<file path="src/rtl/pipe_addsub_pkg.sv">
// Shared constants and helpers for the pipelined add/subtract datapath.
package pipe_addsub_pkg;

  localparam logic MODE_ADD = 1'b0;
  localparam logic MODE_SUB = 1'b1;

  // True when the operand width splits evenly into the requested slice count.
  function automatic bit divides(input int unsigned width, input int unsigned parts);
    return (parts != 0) && ((width % parts) == 0);
  endfunction

endpackage

</file>
<file path="src/rtl/pipe_addsub_if.sv">
// Operand/result handshake bundle for pipe_addsub.
interface pipe_addsub_if #(
  parameter int unsigned bits = 32
);
  logic            in_valid;
  logic            in_ready;
  logic [bits-1:0] x;
  logic [bits-1:0] y;
  logic            mode;
  logic            cin;
  logic            out_valid;
  logic            out_ready;
  logic [bits-1:0] sum;
  logic            cout;
  logic            ovf;
  logic            zero;

  modport master (
    output in_valid, x, y, mode, cin, out_ready,
    input  in_ready, out_valid, sum, cout, ovf, zero
  );

  modport slave (
    input  in_valid, x, y, mode, cin, out_ready,
    output in_ready, out_valid, sum, cout, ovf, zero
  );
endinterface

</file>
<file path="src/rtl/pipe_addsub_slice.sv">
// Combinational W-bit ripple add/subtract slice.
module addsub_slice
  import pipe_addsub_pkg::*;
#(
  parameter int unsigned W = 8
) (
  input  logic [W-1:0] x,
  input  logic [W-1:0] y,
  input  logic         mode,
  input  logic         cin,
  output logic [W-1:0] sum,
  output logic         cout,
  output logic         c_msb_in
);

  logic [W:0] c;
  logic       ty;

  // Bitwise ripple: operand B is inverted in subtract mode, carry chained upward.
  always_comb begin
    sum  = '0;
    c    = '0;
    ty   = 1'b0;
    c[0] = cin;
    for (int unsigned i = 0; i < W; i++) begin
      ty       = y[i] ^ (mode == MODE_SUB);
      sum[i]   = x[i] ^ ty ^ c[i];
      c[i+1]   = (x[i] & ty) | (x[i] & c[i]) | (ty & c[i]);
    end
  end

  assign cout     = c[W];
  assign c_msb_in = c[W-1];

endmodule

</file>
<file path="src/rtl/pipe_addsub.sv">
// Pipelined add/subtract: bits split into stages carry-chained slices,
// one register rank per slice, global-stall valid/ready handshake.
module pipe_addsub
  import pipe_addsub_pkg::*;
#(
  parameter int unsigned bits   = 32,
  parameter int unsigned stages = 4
) (
  input logic          clk,
  input logic          rst_n,
  pipe_addsub_if.slave bus
);

  localparam int unsigned W = bits / stages;

  if (!divides(bits, stages)) begin : g_bad_cfg
    $fatal(1, "pipe_addsub: bits must be a non-zero multiple of stages");
  end

  logic adv;

  // Every rank moves together; a full output that is not taken stalls the pipe.
  assign adv          = !bus.out_valid || bus.out_ready;
  assign bus.in_ready = adv;

  for (genvar k = 0; k < stages; k++) begin : g_st
    // Bits below LO have already been summed by earlier ranks.
    localparam int unsigned LO = k * W;

    logic [W-1:0]      sl_x;
    logic [W-1:0]      sl_y;
    logic              sl_mode;
    logic              sl_cin;
    logic              sl_v;
    logic [W-1:0]      sl_sum;
    logic              sl_cout;
    logic              sl_cmsb;
    logic [LO+W-1:0]   s_d;
    logic [LO+W-1:0]   s_q;
    logic              v_q;
    logic              c_q;

    // Slice operands come straight from the bus for rank 0, else from the
    // skewed operand bits held by the previous rank.
    if (k == 0) begin : g_src
      assign sl_x    = bus.x[W-1:0];
      assign sl_y    = bus.y[W-1:0];
      assign sl_mode = bus.mode;
      assign sl_cin  = bus.cin;
      assign sl_v    = bus.in_valid;
      assign s_d     = sl_sum;
    end else begin : g_src
      assign sl_x    = g_st[k-1].g_fwd.xr_q[W-1:0];
      assign sl_y    = g_st[k-1].g_fwd.yr_q[W-1:0];
      assign sl_mode = g_st[k-1].g_fwd.mode_q;
      assign sl_cin  = g_st[k-1].c_q;
      assign sl_v    = g_st[k-1].v_q;
      assign s_d     = {sl_sum, g_st[k-1].s_q};
    end

    addsub_slice #(.W(W)) u_slice (
      .x        (sl_x),
      .y        (sl_y),
      .mode     (sl_mode),
      .cin      (sl_cin),
      .sum      (sl_sum),
      .cout     (sl_cout),
      .c_msb_in (sl_cmsb)
    );

    // Rank register: valid, slice carry-out and accumulated low sum bits.
    always_ff @(posedge clk) begin
      if (!rst_n) begin
        v_q <= 1'b0;
        c_q <= 1'b0;
        s_q <= '0;
      end else if (adv) begin
        v_q <= sl_v;
        c_q <= sl_cout;
        s_q <= s_d;
      end
    end

    if (k < stages - 1) begin : g_fwd
      // Operand bits not yet consumed travel alongside the partial sum.
      localparam int unsigned REM = bits - LO - W;

      logic [REM-1:0] xr_d;
      logic [REM-1:0] yr_d;
      logic [REM-1:0] xr_q;
      logic [REM-1:0] yr_q;
      logic           mode_q;

      if (k == 0) begin : g_skew
        assign xr_d = bus.x[bits-1:W];
        assign yr_d = bus.y[bits-1:W];
      end else begin : g_skew
        assign xr_d = g_st[k-1].g_fwd.xr_q[REM+W-1:W];
        assign yr_d = g_st[k-1].g_fwd.yr_q[REM+W-1:W];
      end

      // Skewed operand register for the remaining upper slices.
      always_ff @(posedge clk) begin
        if (!rst_n) begin
          xr_q   <= '0;
          yr_q   <= '0;
          mode_q <= 1'b0;
        end else if (adv) begin
          xr_q   <= xr_d;
          yr_q   <= yr_d;
          mode_q <= sl_mode;
        end
      end
    end else begin : g_out
      logic ovf_q;
      logic zero_q;

      // Flags of the completed sum, registered with the final rank.
      always_ff @(posedge clk) begin
        if (!rst_n) begin
          ovf_q  <= 1'b0;
          zero_q <= 1'b0;
        end else if (adv) begin
          ovf_q  <= sl_cmsb ^ sl_cout;
          zero_q <= (s_d == '0);
        end
      end

      assign bus.out_valid = v_q;
      assign bus.sum       = s_q;
      assign bus.cout      = c_q;
      assign bus.ovf       = ovf_q;
      assign bus.zero      = zero_q;
    end
  end

endmodule
</file>
<file path="src/flat_wrapper.sv">
// flat-port wrapper written by rule: the top's interface ports become plain ports
module pipe_addsub_flat import pipe_addsub_pkg::*;
#(
  parameter int unsigned bits   = 32,
  parameter int unsigned stages = 4
)
  (clk, rst_n, bus_in_valid, bus_x, bus_y, bus_mode, bus_cin, bus_out_ready, bus_in_ready, bus_out_valid, bus_sum, bus_cout, bus_ovf, bus_zero);
  pipe_addsub_if #(.bits(bits)) bus_i ();
  input logic clk;
  input logic rst_n;
  input wire logic [$bits(bus_i.in_valid)-1:0] bus_in_valid;
  input wire logic [$bits(bus_i.x)-1:0] bus_x;
  input wire logic [$bits(bus_i.y)-1:0] bus_y;
  input wire logic [$bits(bus_i.mode)-1:0] bus_mode;
  input wire logic [$bits(bus_i.cin)-1:0] bus_cin;
  input wire logic [$bits(bus_i.out_ready)-1:0] bus_out_ready;
  output wire logic [$bits(bus_i.in_ready)-1:0] bus_in_ready;
  output wire logic [$bits(bus_i.out_valid)-1:0] bus_out_valid;
  output wire logic [$bits(bus_i.sum)-1:0] bus_sum;
  output wire logic [$bits(bus_i.cout)-1:0] bus_cout;
  output wire logic [$bits(bus_i.ovf)-1:0] bus_ovf;
  output wire logic [$bits(bus_i.zero)-1:0] bus_zero;
  assign bus_i.in_valid = bus_in_valid;
  assign bus_i.x = bus_x;
  assign bus_i.y = bus_y;
  assign bus_i.mode = bus_mode;
  assign bus_i.cin = bus_cin;
  assign bus_i.out_ready = bus_out_ready;
  assign bus_in_ready = bus_i.in_ready;
  assign bus_out_valid = bus_i.out_valid;
  assign bus_sum = bus_i.sum;
  assign bus_cout = bus_i.cout;
  assign bus_ovf = bus_i.ovf;
  assign bus_zero = bus_i.zero;
  pipe_addsub #(.bits(bits), .stages(stages)) u_core (.clk(clk), .rst_n(rst_n), .bus(bus_i));
endmodule
</file>
<file path="config.mk">
export PLATFORM = ihp-sg13g2
export DESIGN_NAME = pipe_addsub_flat
export DESIGN_NICKNAME = d
export VERILOG_FILES = /design/src/rtl/pipe_addsub_pkg.sv /design/src/rtl/pipe_addsub_if.sv /design/src/rtl/pipe_addsub_slice.sv /design/src/rtl/pipe_addsub.sv /design/src/flat_wrapper.sv
export SDC_FILE = /design/constraint.sdc
export NUM_CORES = 1
export LEC_CHECK = 0
export BUFFER_PORTS_ARGS = -buffer_cell sg13g2_buf_2
export CAP_MARGIN = 20
export CORE_MARGIN = 20
export CORE_UTILIZATION = 55
export DETAILED_ROUTE_END_ITERATION = 6
export PLACE_DENSITY = 0.77
export REMOVE_ABC_BUFFERS = 1
export SLEW_MARGIN = 20
export SYNTH_ARGS = -nofsm -noshare
export SYNTH_HDL_FRONTEND = slang
export SYNTH_SLANG_ARGS = --single-unit
</file>
<file path="constraint.sdc">
create_clock -name clk -period 3.42 [get_ports clk]
set_clock_uncertainty 0.2 [all_clocks]
set_input_delay 0.342 -clock clk [delete_from_list [all_inputs] [get_ports clk]]
set_output_delay 0.342 -clock clk [all_outputs]
set_load 0.05 [all_outputs]
</file>
<file path="ihp-sg13g2_excerpts/config.mk">
# Some lines of ihp-sg13g2/config.mk
# The design's config.mk overrides what is set with ?=.
export DONT_USE_CELLS += \
sg13g2_lgcp_1 \
sg13g2_sighold \
sg13g2_slgcp_1 \
sg13g2_dfrbp_2
export CORE_MARGIN ?= 17.5
export PLACE_DENSITY ?= 0.65
export MIN_ROUTING_LAYER    ?= Metal2
export MAX_ROUTING_LAYER    ?= Metal5
</file>
<file path="ihp-sg13g2_excerpts/tech.lef">
# Some lines of ihp-sg13g2/lef/sg13g2_tech.lef
LAYER Metal2
  TYPE ROUTING ;
  DIRECTION VERTICAL ;
  PITCH 0.48 ;
  WIDTH 0.20 ;
END Metal2
LAYER Metal3
  TYPE ROUTING ;
  DIRECTION HORIZONTAL ;
  PITCH 0.42 ;
  WIDTH 0.20 ;
END Metal3
LAYER Metal4
  TYPE ROUTING ;
  DIRECTION VERTICAL ;
  PITCH 0.48 ;
  WIDTH 0.20 ;
END Metal4
LAYER Metal5
  TYPE ROUTING ;
  DIRECTION HORIZONTAL ;
  PITCH 0.42 ;
  WIDTH 0.20 ;
END Metal5
# Some lines of ihp-sg13g2/lef/sg13g2_stdcell.lef
SITE CoreSite
  CLASS CORE ;
  SIZE 0.48 BY 3.78 ;
END CoreSite
</file>
<file path="ihp-sg13g2_excerpts/setRC.tcl">
# Some lines of ihp-sg13g2/setRC.tcl
# Resistance in kohm and capacitance in pF, per um of wire. Final timing uses extracted values instead.
set_layer_rc -layer Metal2 -resistance 2.53519E-03 -capacitance 1.69121E-04
set_layer_rc -layer Metal3 -resistance 1.54329E-03 -capacitance 1.82832E-04
set_layer_rc -layer Metal4 -resistance 6.31424E-04 -capacitance 1.66454E-04
set_layer_rc -layer Metal5 -resistance 6.84051E-04 -capacitance 8.57431E-05
set_wire_rc -signal -resistance 2.07259E-03 -capacitance 1.73072E-04
set_wire_rc -clock -resistance 2.48603E-03 -capacitance 1.44812E-04
</file>
<file path="ihp-sg13g2_excerpts/cells.lib">
/* Parts of the Liberty data used for synthesis and timing (excerpt, values as in the source).
   Cells: for some kinds of gate, the type with the most total area after synthesis (run 1). Some
   cells of the worst setup path after layout (run 1) are included. Delay tables are given for some
   arcs of that path, cut to the rows and columns near its slews and loads. Where several tables fit
   an arc's edges, the slowest sets its delay; tables that set no delay on this path are left out.
   Other cells, attributes and tables are omitted. */
/* ihp-sg13g2/lib/sg13g2_stdcell_typ_1p20V_25C.lib */
library (sg13g2_stdcell_typ_1p20V_25C) {
  delay_model : table_lookup;
  capacitive_load_unit (1,pf);
  leakage_power_unit : "1pW";
  time_unit : "1ns";
  voltage_unit : "1V";
  nom_temperature : 25;
  nom_voltage : 1.2;
  operating_conditions (sg13g2_stdcell_typ_1p20V_25C) {
    process : 1;
    temperature : 25;
    voltage : 1.2;
  }
  lu_table_template (TIMING_DELAY_7x7ds1) {
    variable_1 : input_net_transition;
    variable_2 : total_output_net_capacitance;
  }
  cell (sg13g2_a21oi_1) {
    area : 9.072;
    cell_leakage_power : 114.477;
    pin (Y) {
      direction : "output";
      function : "!((A1*A2)+B1)";
      max_capacitance : 0.3;
    }
    pin (A1) {
      direction : "input";
      capacitance : 0.00301392;
      rise_capacitance : 0.00298592;
      fall_capacitance : 0.00304192;
    }
    pin (A2) {
      direction : "input";
      capacitance : 0.00304949;
      rise_capacitance : 0.00309582;
      fall_capacitance : 0.00300316;
    }
    pin (B1) {
      direction : "input";
      capacitance : 0.00287829;
      rise_capacitance : 0.0029488;
      fall_capacitance : 0.00280779;
    }
  }
  cell (sg13g2_a221oi_1) {
    area : 14.5152;
    pin (Y) {
      direction : "output";
      function : "!((A1*A2)+(B1*B2)+C1)";
      max_capacitance : 0.3;
      timing () {
        related_pin : "C1";
        timing_sense : negative_unate;
        timing_type : combinational;
        when : "(!A1 * !A2 * B1 * !B2)";
        cell_rise (TIMING_DELAY_7x7ds1) {
          index_1 ("0.0186, 0.0966, 0.174");
          index_2 ("0.001, 0.0234, 0.039");
          values ( \
            "0.0608354, 0.227885, 0.341697", \
            "0.0892334, 0.26018, 0.37449", \
            "0.109292, 0.292247, 0.406441" \
          );
        }
      }
    }
    pin (A1) {
      direction : "input";
      capacitance : 0.00296655;
      rise_capacitance : 0.00294125;
      fall_capacitance : 0.00299185;
    }
    pin (A2) {
      direction : "input";
      capacitance : 0.00300247;
      rise_capacitance : 0.00305076;
      fall_capacitance : 0.00295419;
    }
    pin (B1) {
      direction : "input";
      capacitance : 0.00292453;
      rise_capacitance : 0.00291621;
      fall_capacitance : 0.00293285;
    }
    pin (B2) {
      direction : "input";
      capacitance : 0.00302059;
      rise_capacitance : 0.00308525;
      fall_capacitance : 0.00295594;
    }
    pin (C1) {
      direction : "input";
      capacitance : 0.0028559;
      rise_capacitance : 0.00293337;
      fall_capacitance : 0.00277843;
    }
  }
  cell (sg13g2_buf_1) {
    area : 7.2576;
    cell_leakage_power : 110.317;
    pin (X) {
      direction : "output";
      function : "A";
      max_capacitance : 0.3;
      timing () {
        related_pin : "A";
        timing_sense : positive_unate;
        timing_type : combinational;
        cell_rise (TIMING_DELAY_7x7ds1) {
          index_1 ("0.0186, 0.0966");
          index_2 ("0.039, 0.0648, 0.108");
          values ( \
            "0.158891, 0.230819, 0.350969", \
            "0.192875, 0.26469, 0.385024" \
          );
        }
      }
    }
    pin (A) {
      direction : "input";
      capacitance : 0.00226339;
      rise_capacitance : 0.00229273;
      fall_capacitance : 0.00223405;
    }
  }
  cell (sg13g2_dfrbpq_1) {
    area : 48.9888;
    cell_leakage_power : 510.516;
    pin (Q) {
      direction : "output";
      function : "IQ";
      max_capacitance : 0.3;
      timing () {
        related_pin : "CLK";
        timing_sense : non_unate;
        timing_type : rising_edge;
        cell_rise (TIMING_DELAY_7x7ds1) {
          index_1 ("0.0186, 0.0966");
          index_2 ("0.001, 0.0234");
          values ( \
            "0.156312, 0.221556", \
            "0.193883, 0.259702" \
          );
        }
      }
    }
    pin (CLK) {
      direction : "input";
      capacitance : 0.00276968;
      rise_capacitance : 0.00296935;
      fall_capacitance : 0.00253673;
    }
    pin (D) {
      direction : "input";
      capacitance : 0.00141962;
      rise_capacitance : 0.00140953;
      fall_capacitance : 0.00142972;
    }
    pin (RESET_B) {
      direction : "input";
      capacitance : 0.00508666;
      rise_capacitance : 0.00509659;
      fall_capacitance : 0.00507838;
    }
    ff (IQ,IQN) {
      clear : "RESET_B'";
      clocked_on : "CLK";
      next_state : "D";
    }
  }
  cell (sg13g2_nand2_1) {
    area : 7.2576;
    cell_leakage_power : 81.2456;
    pin (Y) {
      direction : "output";
      function : "!(A*B)";
      max_capacitance : 0.3;
    }
    pin (A) {
      direction : "input";
      capacitance : 0.00288593;
      rise_capacitance : 0.00292764;
      fall_capacitance : 0.00284422;
    }
    pin (B) {
      direction : "input";
      capacitance : 0.00297812;
      rise_capacitance : 0.00309603;
      fall_capacitance : 0.0028602;
    }
  }
  cell (sg13g2_nand4_1) {
    area : 10.8864;
    pin (Y) {
      direction : "output";
      function : "!(A*B*C*D)";
      max_capacitance : 0.3;
      timing () {
        related_pin : "C";
        timing_sense : negative_unate;
        timing_type : combinational;
        cell_fall (TIMING_DELAY_7x7ds1) {
          index_1 ("0.0186, 0.0966, 0.174");
          index_2 ("0.0234, 0.039");
          values ( \
            "0.257114, 0.379621", \
            "0.287102, 0.410026", \
            "0.31317, 0.436788" \
          );
        }
      }
    }
    pin (A) {
      direction : "input";
      capacitance : 0.00287103;
      rise_capacitance : 0.00290247;
      fall_capacitance : 0.00283958;
    }
    pin (B) {
      direction : "input";
      capacitance : 0.00301034;
      rise_capacitance : 0.00310698;
      fall_capacitance : 0.00291369;
    }
    pin (C) {
      direction : "input";
      capacitance : 0.00302907;
      rise_capacitance : 0.00313842;
      fall_capacitance : 0.00291972;
    }
    pin (D) {
      direction : "input";
      capacitance : 0.00299934;
      rise_capacitance : 0.00312127;
      fall_capacitance : 0.00287742;
    }
  }
  cell (sg13g2_nor3_1) {
    area : 9.072;
    pin (Y) {
      direction : "output";
      function : "!(A+B+C)";
      max_capacitance : 0.3;
      timing () {
        related_pin : "C";
        timing_sense : negative_unate;
        timing_type : combinational;
        cell_fall (TIMING_DELAY_7x7ds1) {
          index_1 ("0.0966, 0.174, 0.3294");
          index_2 ("0.001, 0.0234, 0.039");
          values ( \
            "0.0474234, 0.119443, 0.155677", \
            "0.0598103, 0.153787, 0.196343", \
            "0.0751983, 0.2049, 0.259877" \
          );
        }
      }
    }
    pin (A) {
      direction : "input";
      capacitance : 0.00301098;
      rise_capacitance : 0.00297013;
      fall_capacitance : 0.00305182;
    }
    pin (B) {
      direction : "input";
      capacitance : 0.00302226;
      rise_capacitance : 0.00301265;
      fall_capacitance : 0.00303188;
    }
    pin (C) {
      direction : "input";
      capacitance : 0.00289876;
      rise_capacitance : 0.00297618;
      fall_capacitance : 0.00282134;
    }
  }
  cell (sg13g2_o21ai_1) {
    area : 9.072;
    pin (Y) {
      direction : "output";
      function : "!((A1+A2)*B1)";
      max_capacitance : 0.3;
      timing () {
        related_pin : "B1";
        timing_sense : negative_unate;
        timing_type : combinational;
        when : "(!A1 * A2)";
        cell_fall (TIMING_DELAY_7x7ds1) {
          index_1 ("0.0966, 0.174");
          index_2 ("0.001, 0.0234");
          values ( \
            "0.0513187, 0.164905", \
            "0.0623565, 0.198658" \
          );
        }
      }
    }
    pin (A1) {
      direction : "input";
      capacitance : 0.00337155;
      rise_capacitance : 0.00346418;
      fall_capacitance : 0.00327892;
    }
    pin (A2) {
      direction : "input";
      capacitance : 0.0033406;
      rise_capacitance : 0.00352754;
      fall_capacitance : 0.00315366;
    }
    pin (B1) {
      direction : "input";
      capacitance : 0.00320963;
      rise_capacitance : 0.00329962;
      fall_capacitance : 0.00311964;
    }
  }
  cell (sg13g2_xnor2_1) {
    area : 14.5152;
    cell_leakage_power : 194.767;
    pin (Y) {
      direction : "output";
      function : "!(A^B)";
      max_capacitance : 0.3;
      timing () {
        related_pin : "A";
        timing_sense : positive_unate;
        timing_type : combinational;
        when : "B";
        cell_rise (TIMING_DELAY_7x7ds1) {
          index_1 ("0.0186, 0.0966");
          index_2 ("0.001, 0.0234, 0.039");
          values ( \
            "0.0729248, 0.140903, 0.184162", \
            "0.10391, 0.172873, 0.216345" \
          );
        }
      }
    }
    pin (A) {
      direction : "input";
      capacitance : 0.00562179;
      rise_capacitance : 0.00565498;
      fall_capacitance : 0.0055886;
    }
    pin (B) {
      direction : "input";
      capacitance : 0.00508831;
      rise_capacitance : 0.00510961;
      fall_capacitance : 0.00506701;
    }
  }
}
</file>
# Use of the excerpt's cells after synthesis (run 1)
# synth_cells_by_type
lib_cell,count,total_area_um2
dfrbpq_1,189,9258.9
nand2_1,331,2402.3
a21oi_1,194,1760.0
xnor2_1,66,958.0
buf_1,85,616.9
o21ai_1,53,480.8
nor3_1,28,254.0
a221oi_1,7,101.6
nand4_1,8,87.1
other types (24),273,2759.2
all cells,1234,18678.8

# Worst setup path after layout (run 1), arc by arc
# With extracted wires. A load is pins plus wire; the timer also models wire resistance, so a delay can differ from the table's value at that load.
# layout_launch
kind,flip-flop to flip-flop
launch_clk_at_ns,0.3695
# layout_arcs
lib_cell,arc,edge_in_out,wire_delay_in_ns,input_slew_ns,load_pF,arc_delay_ns,out_arrival_ns
dfrbpq_1,CLK to Q,rise to rise,0.0000,0.0275,0.0186,0.2119,0.5814
buf_1,A to X,rise to rise,0.0004,0.0834,0.0440,0.2008,0.7825
nor3_1,C to Y,rise to fall,0.0003,0.1841,0.0045,0.0759,0.8587
a221oi_1,C1 to Y,fall to rise,0.0000,0.0521,0.0136,0.1681,1.0268
a221oi_1,B1 to Y,rise to fall,0.0002,0.2288,0.0177,0.2070,1.2340
o21ai_1,A1 to Y,fall to rise,0.0002,0.1657,0.0043,0.1368,1.3710
nand4_1,C to Y,rise to fall,0.0000,0.0905,0.0348,0.3740,1.7450
o21ai_1,A2 to Y,fall to rise,0.0012,0.3995,0.0037,0.1759,1.9221
o21ai_1,B1 to Y,rise to fall,0.0000,0.1305,0.0051,0.0787,2.0008
a21oi_1,B1 to Y,fall to rise,0.0000,0.0620,0.0065,0.0932,2.0941
xnor2_1,A to Y,rise to rise,0.0001,0.0834,0.0065,0.1157,2.2098
a21oi_1,A2 to Y,rise to fall,0.0001,0.0921,0.0023,0.0767,2.2866
# layout_path_end
arrival_ns,2.2866
required_time_ns,3.4664
path_slack_ns,1.1798

==> results of run 1 <==
[cell usage in the layout (no fill, tap or decap), types with 9 or more instances in the layout]
cell and instances:
sg13g2_nand2_1 331, sg13g2_a21oi_1 194, sg13g2_dfrbpq_1 189, sg13g2_tiehi 189
sg13g2_buf_2 106, sg13g2_buf_1 106, sg13g2_nor2_1 78, sg13g2_xnor2_1 66
sg13g2_o21ai_1 53, sg13g2_dlygate4sd3_1 50, sg13g2_buf_8 33, sg13g2_nor3_1 28
sg13g2_xor2_1 28, sg13g2_inv_1 22, sg13g2_nand2b_1 20, sg13g2_and2_1 17
sg13g2_buf_16 16, sg13g2_nand3_1 15, sg13g2_nor2b_1 14, sg13g2_a22oi_1 12
sg13g2_nor4_1 10, sg13g2_or2_1 9
[worst min-delay path by stage]
stage,startpoint,end,slack [ns]
final,bus_x[7],u_core.g_st[0].c_q$_SDFFE_PN0P_,0.07
after global routing,bus_x[7],u_core.g_st[0].c_q$_SDFFE_PN0P_,0.07
after CTS,bus_x[7],u_core.g_st[0].c_q$_SDFFE_PN0P_,0.05
after detailed placement,u_core.bus.zero$_SDFFE_PN0P_,u_core.bus.zero$_SDFFE_PN0P_,0.08
after global placement,u_core.g_st[1].s_q[3]$_SDFFE_PN0P_,u_core.g_st[1].s_q[3]$_SDFFE_PN0P_,0.08
after floorplan,u_core.g_st[0].g_fwd.xr_q[10]$_SDFFE_PN0P_,u_core.g_st[0].g_fwd.xr_q[10]$_SDFFE_PN0P_,0.07
[routing by layer]
metal	vias up	routed length, um	GRT usage, %
Metal1	4793	-	-
Metal2	3803	18800	23.3
Metal3	116	13500	13.2
Metal4	0	535	0.0782
Metal5	-	0	0
[cells by family after synthesis]
kind of cell	share of synthesized area, %
AO/OA/AOI/OAI	13.8
AND/OR/NAND/NOR	23.0
other	0.0389
flip-flops	49.6
XOR/XNOR	7.30
buffers and inverters	6.15
multiplexers	0.194
[final cells by class]
cell class / count / area, um^2 / area share, %
clock inverters: 3 / 16.3 / 0.0708
multi-input cells: 914 / 8260 / 35.8
flip-flops and latches: 189 / 9260 / 40.1
tie cells: 189 / 1370 / 5.94
inverters: 20 / 111 / 0.480
clock buffers: 49 / 1500 / 6.52
repair buffers: 262 / 2550 / 11.0
[metrics by stage]
| step | hold slack, ns | util (%) | total power, mW |
|---|---|---|---|
| after CTS | 0.0529 | 69.2 | 5.78 |
| after global placement | 0.0818 | 62.2 | 3.65 |
| after global routing | 0.0719 | 69.2 | 5.95 |
| after detailed placement | 0.0841 | 62.2 | 3.67 |
| final | 0.0710 | 69.2 | 5.76 |
| after floorplan | 0.0729 | - | 3.54 |
[critical path, stage by stage (launching register included)]
cell and delay, ns:
sg13g2_dfrbpq_1 0.21, sg13g2_buf_1 0.20, sg13g2_nor3_1 0.08, sg13g2_a221oi_1 0.17, sg13g2_a221oi_1 0.21, sg13g2_o21ai_1 0.14, sg13g2_nand4_1 0.37, sg13g2_o21ai_1 0.18
sg13g2_o21ai_1 0.08, sg13g2_a21oi_1 0.09, sg13g2_xnor2_1 0.12, sg13g2_a21oi_1 0.08
[sequential cells by signal (all words and copies together) (netlist names)]
| register | cells |
|---|---|
| u_core.bus.cout | 1 |
| u_core.g_st.s_q | 48 |
| u_core.bus.ovf | 1 |
| u_core.bus.out_valid | 1 |
| u_core.g_st.g_fwd.yr_q | 48 |
| u_core.g_st.c_q | 3 |
| u_core.g_st.v_q | 3 |
| u_core.g_st.g_fwd.xr_q | 48 |
| u_core.g_st.g_fwd.mode_q | 3 |
| u_core.bus.zero | 1 |
| u_core.bus.sum | 32 |
[power groups by stage]
stage,Combinational (mW),Sequential (mW),Clock (mW)
after global placement,0.411,3.24,0
after global routing,0.520,3.23,2.20
after detailed placement,0.421,3.24,0
after CTS,0.459,3.22,2.10
final,0.462,3.22,2.08
after floorplan,0.283,3.26,0
==> flow_summary.yaml, run 1 <==
cts:
  cts_tree: "done"
  numCtsBuffers: 49
  postCtsHoldBufs: 50
  htree_levels: 5
  latest_clock_arrival_within_the_worst_skew_pair_ns: 0.37
  clkSlewWorstSetupHoldPaths_ns: 0.03
  cts.repair.resized: 0
  cts-root-to-sink-buffers: 3
  clock_sink_count: 189
  cts_post_setup_buffers_inserted: 0
  cts_root_buf: "sg13g2_buf_8"
die:
  core_area_um2: 33400
  pin_count: 107
  rows: 48
  floorplan.initialDensity_pct: 56.0
  die_height_um: 224
  die_boundary_width_um: 224
  tap_cells: 0
  die-area_um2: 50300
placed_design:
  placement.cell_area_um2: 20700
  place_inst: 1524
  post-place-ws_ns: 1.07
  numPortBuffers: 106
  place_congestion: 0.539
  detailed_placer_s_ending_hpwl_um: 24800
setup_path:
  timing.critical_path.arrival_ns: 2.29
  r2r_setup_slack_ns: 1.18
  worstReg2RegStart: "u_core.g_st[0].g_fwd.mode_q$_SDFFE_PN0P_"
  worst_r2r_path_depth: 11
  critical_path_class: "flip-flop to flip-flop"
  cp.required_ns: 3.47
  critPathLaunchType: "flip-flop"
  crit_start: "u_core.g_st[0].g_fwd.mode_q$_SDFFE_PN0P_"
  worst_setup_path_end_kind: "flip-flop"
  worst_setup_endpoint: "u_core.g_st[1].s_q[15]$_SDFFE_PN0P_"
  crit_path_max_fanout: 8
  worstReg2RegEnd: "u_core.g_st[1].s_q[15]$_SDFFE_PN0P_"
routing:
  vias_per_cell: 5.36
  detail_route.first_pass.iterations: 4
  route.final.wire_length_um: 32900
  antenna_violating_nets_post_route: 0
  via_count: 8712
  wl_per_cell_um: 20.2
  1st_iter_drt_viols: 367
  total_drc_errors_in_the_routed_layout: 0
synthesis:
  synth_area_um2: 18700
  yosys_warnings: 1
  top_count_cell_post_synth: "sg13g2_nand2_1"
  proportion_of_synthesized_chip_area_in_sequential_cells_pct: 49.6
  synth_largest_area_cell: "sg13g2_dfrbpq_1"
  netlist_instances: 1234
  yosys_register_bits: 189
  synth_top_area_share_pct: 49.6
  post_synth_main_area_contributors: "sg13g2_dfrbpq_1, sg13g2_nand2_1, sg13g2_a21oi_1"
  synth.distinct_cells: 33
  syn-mean-instance-area_um2: 15.1
  synth_top_cells_by_count: "sg13g2_nand2_1, sg13g2_a21oi_1, sg13g2_dfrbpq_1"
  postSynth.topFlopCell: "sg13g2_dfrbpq_1"
outcome:
  violations_in_the_final_reports: "max-fanout violations"
  status: "complete, but fails checks"
min_path:
  min_path_cells: 4
  path_category_of_the_worst_min_delay_check: "input port to flip-flop"
power:
  pwr-share-clk_pct: 36.1
  combinational_cell_fraction_of_total_power_pct: 8.0
  swShare_pct: 17.6
  vdd.ir_drop.worst_uv: 4050
  seq_power_share_pct: 55.8
  internal-power_mw: 4.75
  cellLeakagePower_nw: 778
  net-switching-power_mw: 1.02
  power.density_cell_area_nw_per_um2: 250
finish:
  final_cell_count_no_fill: 1626
  layout.nets: 1695
  fin_area_um2: 23100
  antenna_cells_inserted: 0
  syn2layout_area_growth_pct: 23.5
  layout-drive-gt1-share_pct: 9.72
  n_fill_cell: 1634
timing:
  post-route-period-util_pct: 65.5
  max_freq_mhz: 446
  timing.final.setup_violations: 0
  slew_violations: 0
  min_period_ns: 2.24
  final_hold_viol_count: 0
  tns_ns: 0
  max_fanout_violation_count: 1
  unrepaired_setup_endpoints_after_global_routing: "no"
  worstMarginPinSlew_ns: 0.399
  relSlewSlack_pct: 84.1
  final.setup.worst_slack_ns: 1.18
grt:
  grt_first_pass_wirelength_um: 54900
  global_route.overflow_total: 0
  grt_use_total_pct: 8.85
  antenna_violations_before_repair: 0
  grt_start_max_net_pins: 17
  via_count_of_the_first_global_routing_pass: 9044
job:
  max_cap_violation_count: 0
(Power assumes the default switching activity.)
==> run 2, diff against run 1 <==
--- a/config.mk
+++ b/config.mk
@@ -5,12 +5,13 @@
 export SDC_FILE = /design/constraint.sdc
 export NUM_CORES = 1
 export LEC_CHECK = 0
+export ABC_AREA = 1
 export BUFFER_PORTS_ARGS = -buffer_cell sg13g2_buf_2
 export CAP_MARGIN = 20
 export CORE_MARGIN = 20
-export CORE_UTILIZATION = 55
+export CORE_UTILIZATION = 53
 export DETAILED_ROUTE_END_ITERATION = 6
-export PLACE_DENSITY = 0.77
+export PLACE_DENSITY = 0.78
 export REMOVE_ABC_BUFFERS = 1
 export SLEW_MARGIN = 20
 export SYNTH_ARGS = -nofsm -noshare
==> constraint.sdc (replaced) <==
create_clock -name clk -period 1.8 [get_ports clk]
set_clock_uncertainty 0.2 [all_clocks]
set_input_delay 0.18 -clock clk [delete_from_list [all_inputs] [get_ports clk]]
set_output_delay 0.18 -clock clk [all_outputs]
set_load 0.05 [all_outputs]
==> flow_summary.yaml, run 2 <==
setup_path:
  worst_setup_path_end_kind: "flip-flop"
  timing.critical_path.arrival_ns: 1.74
  crit_path_max_fanout: 7
  critPathLaunchType: "flip-flop"
  cp.required_ns: 1.84
  critical_path_class: "flip-flop to flip-flop"
synthesis:
  synth_top_cells_by_count: "sg13g2_dfrbpq_1, sg13g2_o21ai_1, sg13g2_a21oi_1"
  synth.distinct_cells: 27
  proportion_of_synthesized_chip_area_in_sequential_cells_pct: 55.1
  syn-mean-instance-area_um2: 16.0
  synth_largest_area_cell: "sg13g2_dfrbpq_1"
  yosys_register_bits: 189
  synth_area_um2: 16800
  synth_top_area_share_pct: 55.1
  top_count_cell_post_synth: "sg13g2_dfrbpq_1"
  netlist_instances: 1052
  yosys_warnings: 1
  postSynth.topFlopCell: "sg13g2_dfrbpq_1"
  post_synth_main_area_contributors: "sg13g2_dfrbpq_1, sg13g2_o21ai_1, sg13g2_a21oi_1"
finish:
  layout.nets: 1574
  final_cell_mix: "sg13g2_tiehi, sg13g2_o21ai_1, sg13g2_dfrbpq_1, sg13g2_a21oi_1, sg13g2_inv_1"
  layout.cells.most_common: "sg13g2_tiehi"
  syn2layout_area_growth_pct: 30.5
  antenna_cells_inserted: 0
  final_util_pct: 71.0
  largestRegisters: "u_core.g_st.g_fwd.xr_q: 48 flops, u_core.g_st.g_fwd.yr_q: 48 flops, u_core.g_st.s_q: 48 flops"
  layout-drive-gt1-share_pct: 14.2
cts:
  clkSlewWorstSetupHoldPaths_ns: 0.03
  cts_tree: "done"
  cts-root-to-sink-buffers: 3
  clock_sink_count: 189
  cts_root_buf: "sg13g2_buf_8"
  numCtsBuffers: 49
  htree_levels: 5
  latest_clock_arrival_within_the_worst_skew_pair_ns: 0.37
placed_design:
  numPortBuffers: 106
  place_congestion: 0.537
  detailed_placer_s_ending_hpwl_um: 22000
die:
  die_boundary_width_um: 218
  floorplan.initialDensity_pct: 54.4
  tap_cells: 0
  rows: 46
  die-area_um2: 47500
  die_height_um: 218
  core_area_um2: 30900
  pin_count: 107
grt:
  grt_start_max_net_pins: 17
  via_count_of_the_first_global_routing_pass: 7906
  antenna_violations_before_repair: 0
  global_route.overflow_total: 0
  grt_use_total_pct: 8.41
  grt_first_pass_wirelength_um: 48000
timing:
  timing.final.setup_violations: 0
  worstMarginPinSlew_ns: 0.230
  min_period_ns: 1.70
  tns_ns: 0
  slew_violations: 0
  final_hold_viol_count: 0
  max_freq_mhz: 587
  post-route-period-util_pct: 94.6
  relSlewSlack_pct: 90.8
  unrepaired_setup_endpoints_after_global_routing: "yes"
  max_fanout_violation_count: 1
power:
  power.density_cell_area_nw_per_um2: 505
  vdd.ir_drop.worst_uv: 9350
  cellLeakagePower_nw: 714
min_path:
  path_category_of_the_worst_min_delay_check: "input port to flip-flop"
job:
  max_cap_violation_count: 0
routing:
  wl_per_cell_um: 19.7
  vias_per_cell: 5.16
  detail_route.first_pass.iterations: 4
  1st_iter_drt_viols: 322
  via_count: 7763
  route.final.wire_length_um: 29700
  antenna_violating_nets_post_route: 0
  total_drc_errors_in_the_routed_layout: 0
outcome:
  status: "complete, but fails checks"
  violations_in_the_final_reports: "max-fanout violations"
[run 2: changes by cell type after synthesis, sizes merged, moves of 26 or more]
| cell | delta |
|---|---|
| nand2 | -234 |
| inv | +135 |
| o21ai | +134 |
| xnor2 | -56 |
| nor2 | -48 |
| buf | -42 |
| nor3 | -26 |
[run 2: area by class of cell]
type	count	area (um^2)
inverters	155	849
tie cells	189	1370
multi-input cells	639	6070
fillers	1431	8960
clock inverters	3	16.3
clock buffers	49	1500
repair buffers	281	2840
flip-flops and latches	189	9260
[run 2: metrics by stage]
stage	power (mW)	std cells	area, um^2	setup WS, ns	hold slack (ns)
6_report	11.1	1505	21900	0.0977	0.0276
3_3_place_gp	7.07	1385	19300	0.133	0.0744
2_1_floorplan	6.80	1172	17500	-6.25	0.0662
5_1_grt	11.4	1505	21900	-0.0250	0.0310
4_1_cts	11.1	1499	21900	0.0341	0.00133
3_5_place_dp	7.10	1385	19300	0.0452	0.0734
[run 2: layer usage]
| metal | wire length, um | GRT usage [%] |
|---|---|---|
| Metal5 | 0 | 0 |
| Metal2 | 16800 | 22.2 |
| Metal3 | 12000 | 12.4 |
| Metal4 | 834 | 0.0646 |
[run 2: where the power goes]
part	internal, mW	total [mW]	switching, mW
Combinational	0.417	1.00	0.584
Sequential	6.06	6.16	0.0966
Clock	2.64	3.91	1.26
[run 2: repair_timing]
item | 4_1_cts | 5_1_grt
setup buffers | 0 | 7
hold buffers | 62 | 0
cloned | 0 | 0
gates resized for setup | 1 | 6
endpoints found under the hold margin | 67 | 0
pin swaps | 0 | 2
endpoints found under the setup margin | 1 | 9
[run 2: path summary, 6_finish.rpt]
check	startpoint	end	slack (ns)	cells after the start
setup / recovery	u_core.g_st[2].g_fwd.mode_q$_SDFFE_PN0P_	u_core.bus.zero$_SDFFE_PN0P_	0.1	12
hold / removal	bus_x[5]	u_core.g_st[0].s_q[5]$_SDFFE_PN0P_	0.03	6
hold reg to reg	u_core.g_st[1].g_fwd.xr_q[14]$_SDFFE_PN0P_	u_core.g_st[2].g_fwd.xr_q[6]$_SDFFE_PN0P_	0.08	2
setup reg to reg	u_core.g_st[2].g_fwd.mode_q$_SDFFE_PN0P_	u_core.bus.zero$_SDFFE_PN0P_	0.1	12
[run 2: logic make-up (layout without fill, tap and decap cells)]
logic type | count (synthesis) | after routing | share of synthesized area, %
AO/OA/AOI/OAI | 376 | 376 | 20.4
buffers and inverters | 223 | 488 | 8.77
AND/OR/NAND/NOR | 204 | 204 | 10.6
flip-flops | 189 | 189 | 55.1
XOR/XNOR | 59 | 59 | 5.10
other | 1 | 189 | 0.0432
[run 2: critical path: stages, from the launching register on]
cell,delay (ns)
sg13g2_dfrbpq_2,0.23
sg13g2_buf_2,0.15
sg13g2_xor2_1,0.15
sg13g2_nor2_1,0.07
sg13g2_inv_1,0.07
sg13g2_nand3_1,0.12
sg13g2_nand3_1,0.07
sg13g2_nand3_1,0.14
sg13g2_nand3_1,0.09
sg13g2_nand3_1,0.10
sg13g2_nand2_2,0.07
sg13g2_nand2_2,0.05
sg13g2_a21oi_2,0.06
==> run 3, diff against run 2 <==
--- a/config.mk
+++ b/config.mk
@@ -5,13 +5,11 @@
 export SDC_FILE = /design/constraint.sdc
 export NUM_CORES = 1
 export LEC_CHECK = 0
-export ABC_AREA = 1
 export BUFFER_PORTS_ARGS = -buffer_cell sg13g2_buf_2
 export CAP_MARGIN = 20
 export CORE_MARGIN = 20
-export CORE_UTILIZATION = 53
+export CORE_UTILIZATION = 40
 export DETAILED_ROUTE_END_ITERATION = 6
-export PLACE_DENSITY = 0.78
 export REMOVE_ABC_BUFFERS = 1
 export SLEW_MARGIN = 20
 export SYNTH_ARGS = -nofsm -noshare
==> flow_summary.yaml, run 3 (synthesis results as in run 1) <==
outcome:
  status: "complete, but fails checks"
  violations_in_the_final_reports: "max-fanout violations, negative setup slack"
grt:
  via_count_of_the_first_global_routing_pass: 9318
  grt_use_total_pct: 7.17
  grt_start_max_net_pins: 17
  grt_first_pass_wirelength_um: 57000
  global_route.overflow_total: 0
  antenna_violations_before_repair: 0
setup_path:
  critPathLaunchType: "flip-flop"
  worst_r2r_path_depth: 11
  crit_chain: "xor2_1 -> a221oi_1 -> a221oi_1 -> o21ai_1 -> nand4_1 -> buf_4 -> o21ai_1 -> o21ai_1 -> a21oi_1 -> xnor2_1 -> a21oi_1"
  critical-path-slowest-cell: "sg13g2_dfrbpq_2"
  critical_path_class: "flip-flop to flip-flop"
  timing.critical_path.arrival_ns: 1.92
  max_stage_delay_ns: 0.20
  worst_setup_path_end_kind: "flip-flop"
  critical_path_most_common_cell: "sg13g2_o21ai_1"
  crit_path_max_fanout: 5
  cp.required_ns: 1.85
die:
  die-area_um2: 65600
  floorplan.initialDensity_pct: 40.9
  rows: 56
  die_boundary_width_um: 256
  die_height_um: 256
  tap_cells: 0
  core_area_um2: 45600
  pin_count: 107
timing:
  max_freq_mhz: 536
  final_hold_viol_count: 0
  unrepaired_setup_endpoints_after_global_routing: "yes"
  timing.final.setup_violations: 1
  min_period_ns: 1.87
  max_fanout_violation_count: 1
  relSlewSlack_pct: 88.3
  slew_violations: 0
  worstMarginPinSlew_ns: 0.293
  post-route-period-util_pct: 104
  final.setup.worst_slack_ns: -0.0670
routing:
  1st_iter_drt_viols: 345
  total_drc_errors_in_the_routed_layout: 0
  vias_per_cell: 5.25
  wl_metal4_um: 550
  route.final.wire_length_um: 35100
  via_count: 8966
  route.layer.metal2.wl_um: 19800
  wl_metal3_um: 14800
  detail_route.first_pass.iterations: 4
  wl_per_cell_um: 20.6
  antenna_violating_nets_post_route: 0
finish:
  layout-drive-gt1-share_pct: 12.4
  fin_area_um2: 24000
  antenna_cells_inserted: 0
  final_cell_mix: "sg13g2_nand2_1, sg13g2_tiehi, sg13g2_a21oi_1, sg13g2_dfrbpq_1, sg13g2_buf_1"
  largestRegisters: "u_core.g_st.g_fwd.xr_q: 48 flops, u_core.g_st.g_fwd.yr_q: 48 flops, u_core.g_st.s_q: 48 flops"
  final_cell_count_no_fill: 1708
  n_fill_cell: 2615
  layout.cells.most_common: "sg13g2_nand2_1"
  layout.nets: 1777
  syn2layout_area_growth_pct: 28.5
power:
  seq_power_share_pct: 55.6
  pwr-share-clk_pct: 35.6
  internal-power_mw: 9.08
  cellLeakagePower_nw: 1480
  swShare_pct: 17.4
  power.density_cell_area_nw_per_um2: 458
  totalPowerFinal_mw: 11.0
  net-switching-power_mw: 1.92
  combinational_cell_fraction_of_total_power_pct: 8.8
  vdd.ir_drop.worst_uv: 28900
job:
  max_cap_violation_count: 0
placed_design:
  place_congestion: 0.520
  placement.cell_area_um2: 21200
  detailed_placer_s_ending_hpwl_um: 27000
  post-place-ws_ns: -0.0628
  numPortBuffers: 106
  place_inst: 1583
cts:
  latest_clock_arrival_within_the_worst_skew_pair_ns: 0.37
  htree_levels: 5
  cts_tree: "done"
  cts-root-to-sink-buffers: 3
  clock_sink_count: 189
  numCtsBuffers: 49
  cts_root_buf: "sg13g2_buf_8"
  clkSlewWorstSetupHoldPaths_ns: 0.03
min_path:
  path_category_of_the_worst_min_delay_check: "input port to flip-flop"
  min_path_cells: 4
==> run 3: critical path, delay by kind of cell, from the launching register on <==
family | cells | cell delay (ns)
simple gates | 1 | 0.12
flops | 1 | 0.20
compound gates | 7 | 0.91
xor+xnor | 2 | 0.20
buf+inv | 1 | 0.11
==> run 3: path summary, 6_finish.rpt <==
path	endpoint	slack [ns]	start
setup / recovery	u_core.g_st[1].s_q[15]$_SDFFE_PN0P_	-0.07	u_core.g_st[0].g_fwd.yr_q[1]$_SDFFE_PN0P_
hold / removal	u_core.g_st[0].g_fwd.mode_q$_SDFFE_PN0P_	0.02	bus_mode
setup reg to reg	u_core.g_st[1].s_q[15]$_SDFFE_PN0P_	-0.07	u_core.g_st[0].g_fwd.yr_q[1]$_SDFFE_PN0P_
hold reg to reg	u_core.bus.zero$_SDFFE_PN0P_	0.09	u_core.bus.zero$_SDFFE_PN0P_
==> run 3: power by group through the flow <==
stage | sequential (mW) | combinational (mW) | clock, mW
final | 6.12 | 0.965 | 3.92
after global routing | 6.14 | 1.08 | 4.17
after CTS | 6.12 | 0.949 | 3.98
after detailed placement | 6.16 | 0.856 | 0
after global placement | 6.15 | 0.840 | 0
after floorplan | 6.19 | 0.537 | 0
==> run 3: cell type report <==
type                            instances  area, um^2  share of cell area, %
Timing Repair Buffer                  344        3370                   14.0
Multi-Input combinational cell        914        8340                   34.8
Tie cell                              189        1370                   5.72
Clock inverter                          3        16.3                 0.0680
Clock buffer                           49        1500                   6.27
Inverter                               20         112                  0.469
Sequential cell                       189        9280                   38.7
==> run 3: per-layer routing <==
metal | share of wire, % | GRT usage [%] | vias up
Metal5 | 0 | 0 | -
Metal4 | 1.6 | 0.00666 | 0
Metal3 | 42 | 10.9 | 120
Metal2 | 56 | 18.7 | 3878
Metal1 | - | - | 4968
==> run 3: timing repair <==
| item | in CTS | in global routing |
|---|---|---|
| gates cloned | 0 | 0 |
| pin swaps | 9 | 26 |
| endpoints found under the hold margin | 66 | 0 |
| hold buffers | 62 | 0 |
| gates resized for setup | 11 | 25 |
| endpoints found under the setup margin | 5 | 18 |
| setup buffers | 4 | 9 |
==> run 3: through the flow <==
stage	hold WS, ns	utilization [%]	TNS [ns]
floorplan	0.0646	-	-1313.99
global placement	0.0778	46.6	-0.0387
detailed placement	0.0820	46.6	-0.121
CTS	0.00991	52.2	0
global route	0.0231	52.6	-1.06
finish	0.0179	52.6	-0.0670
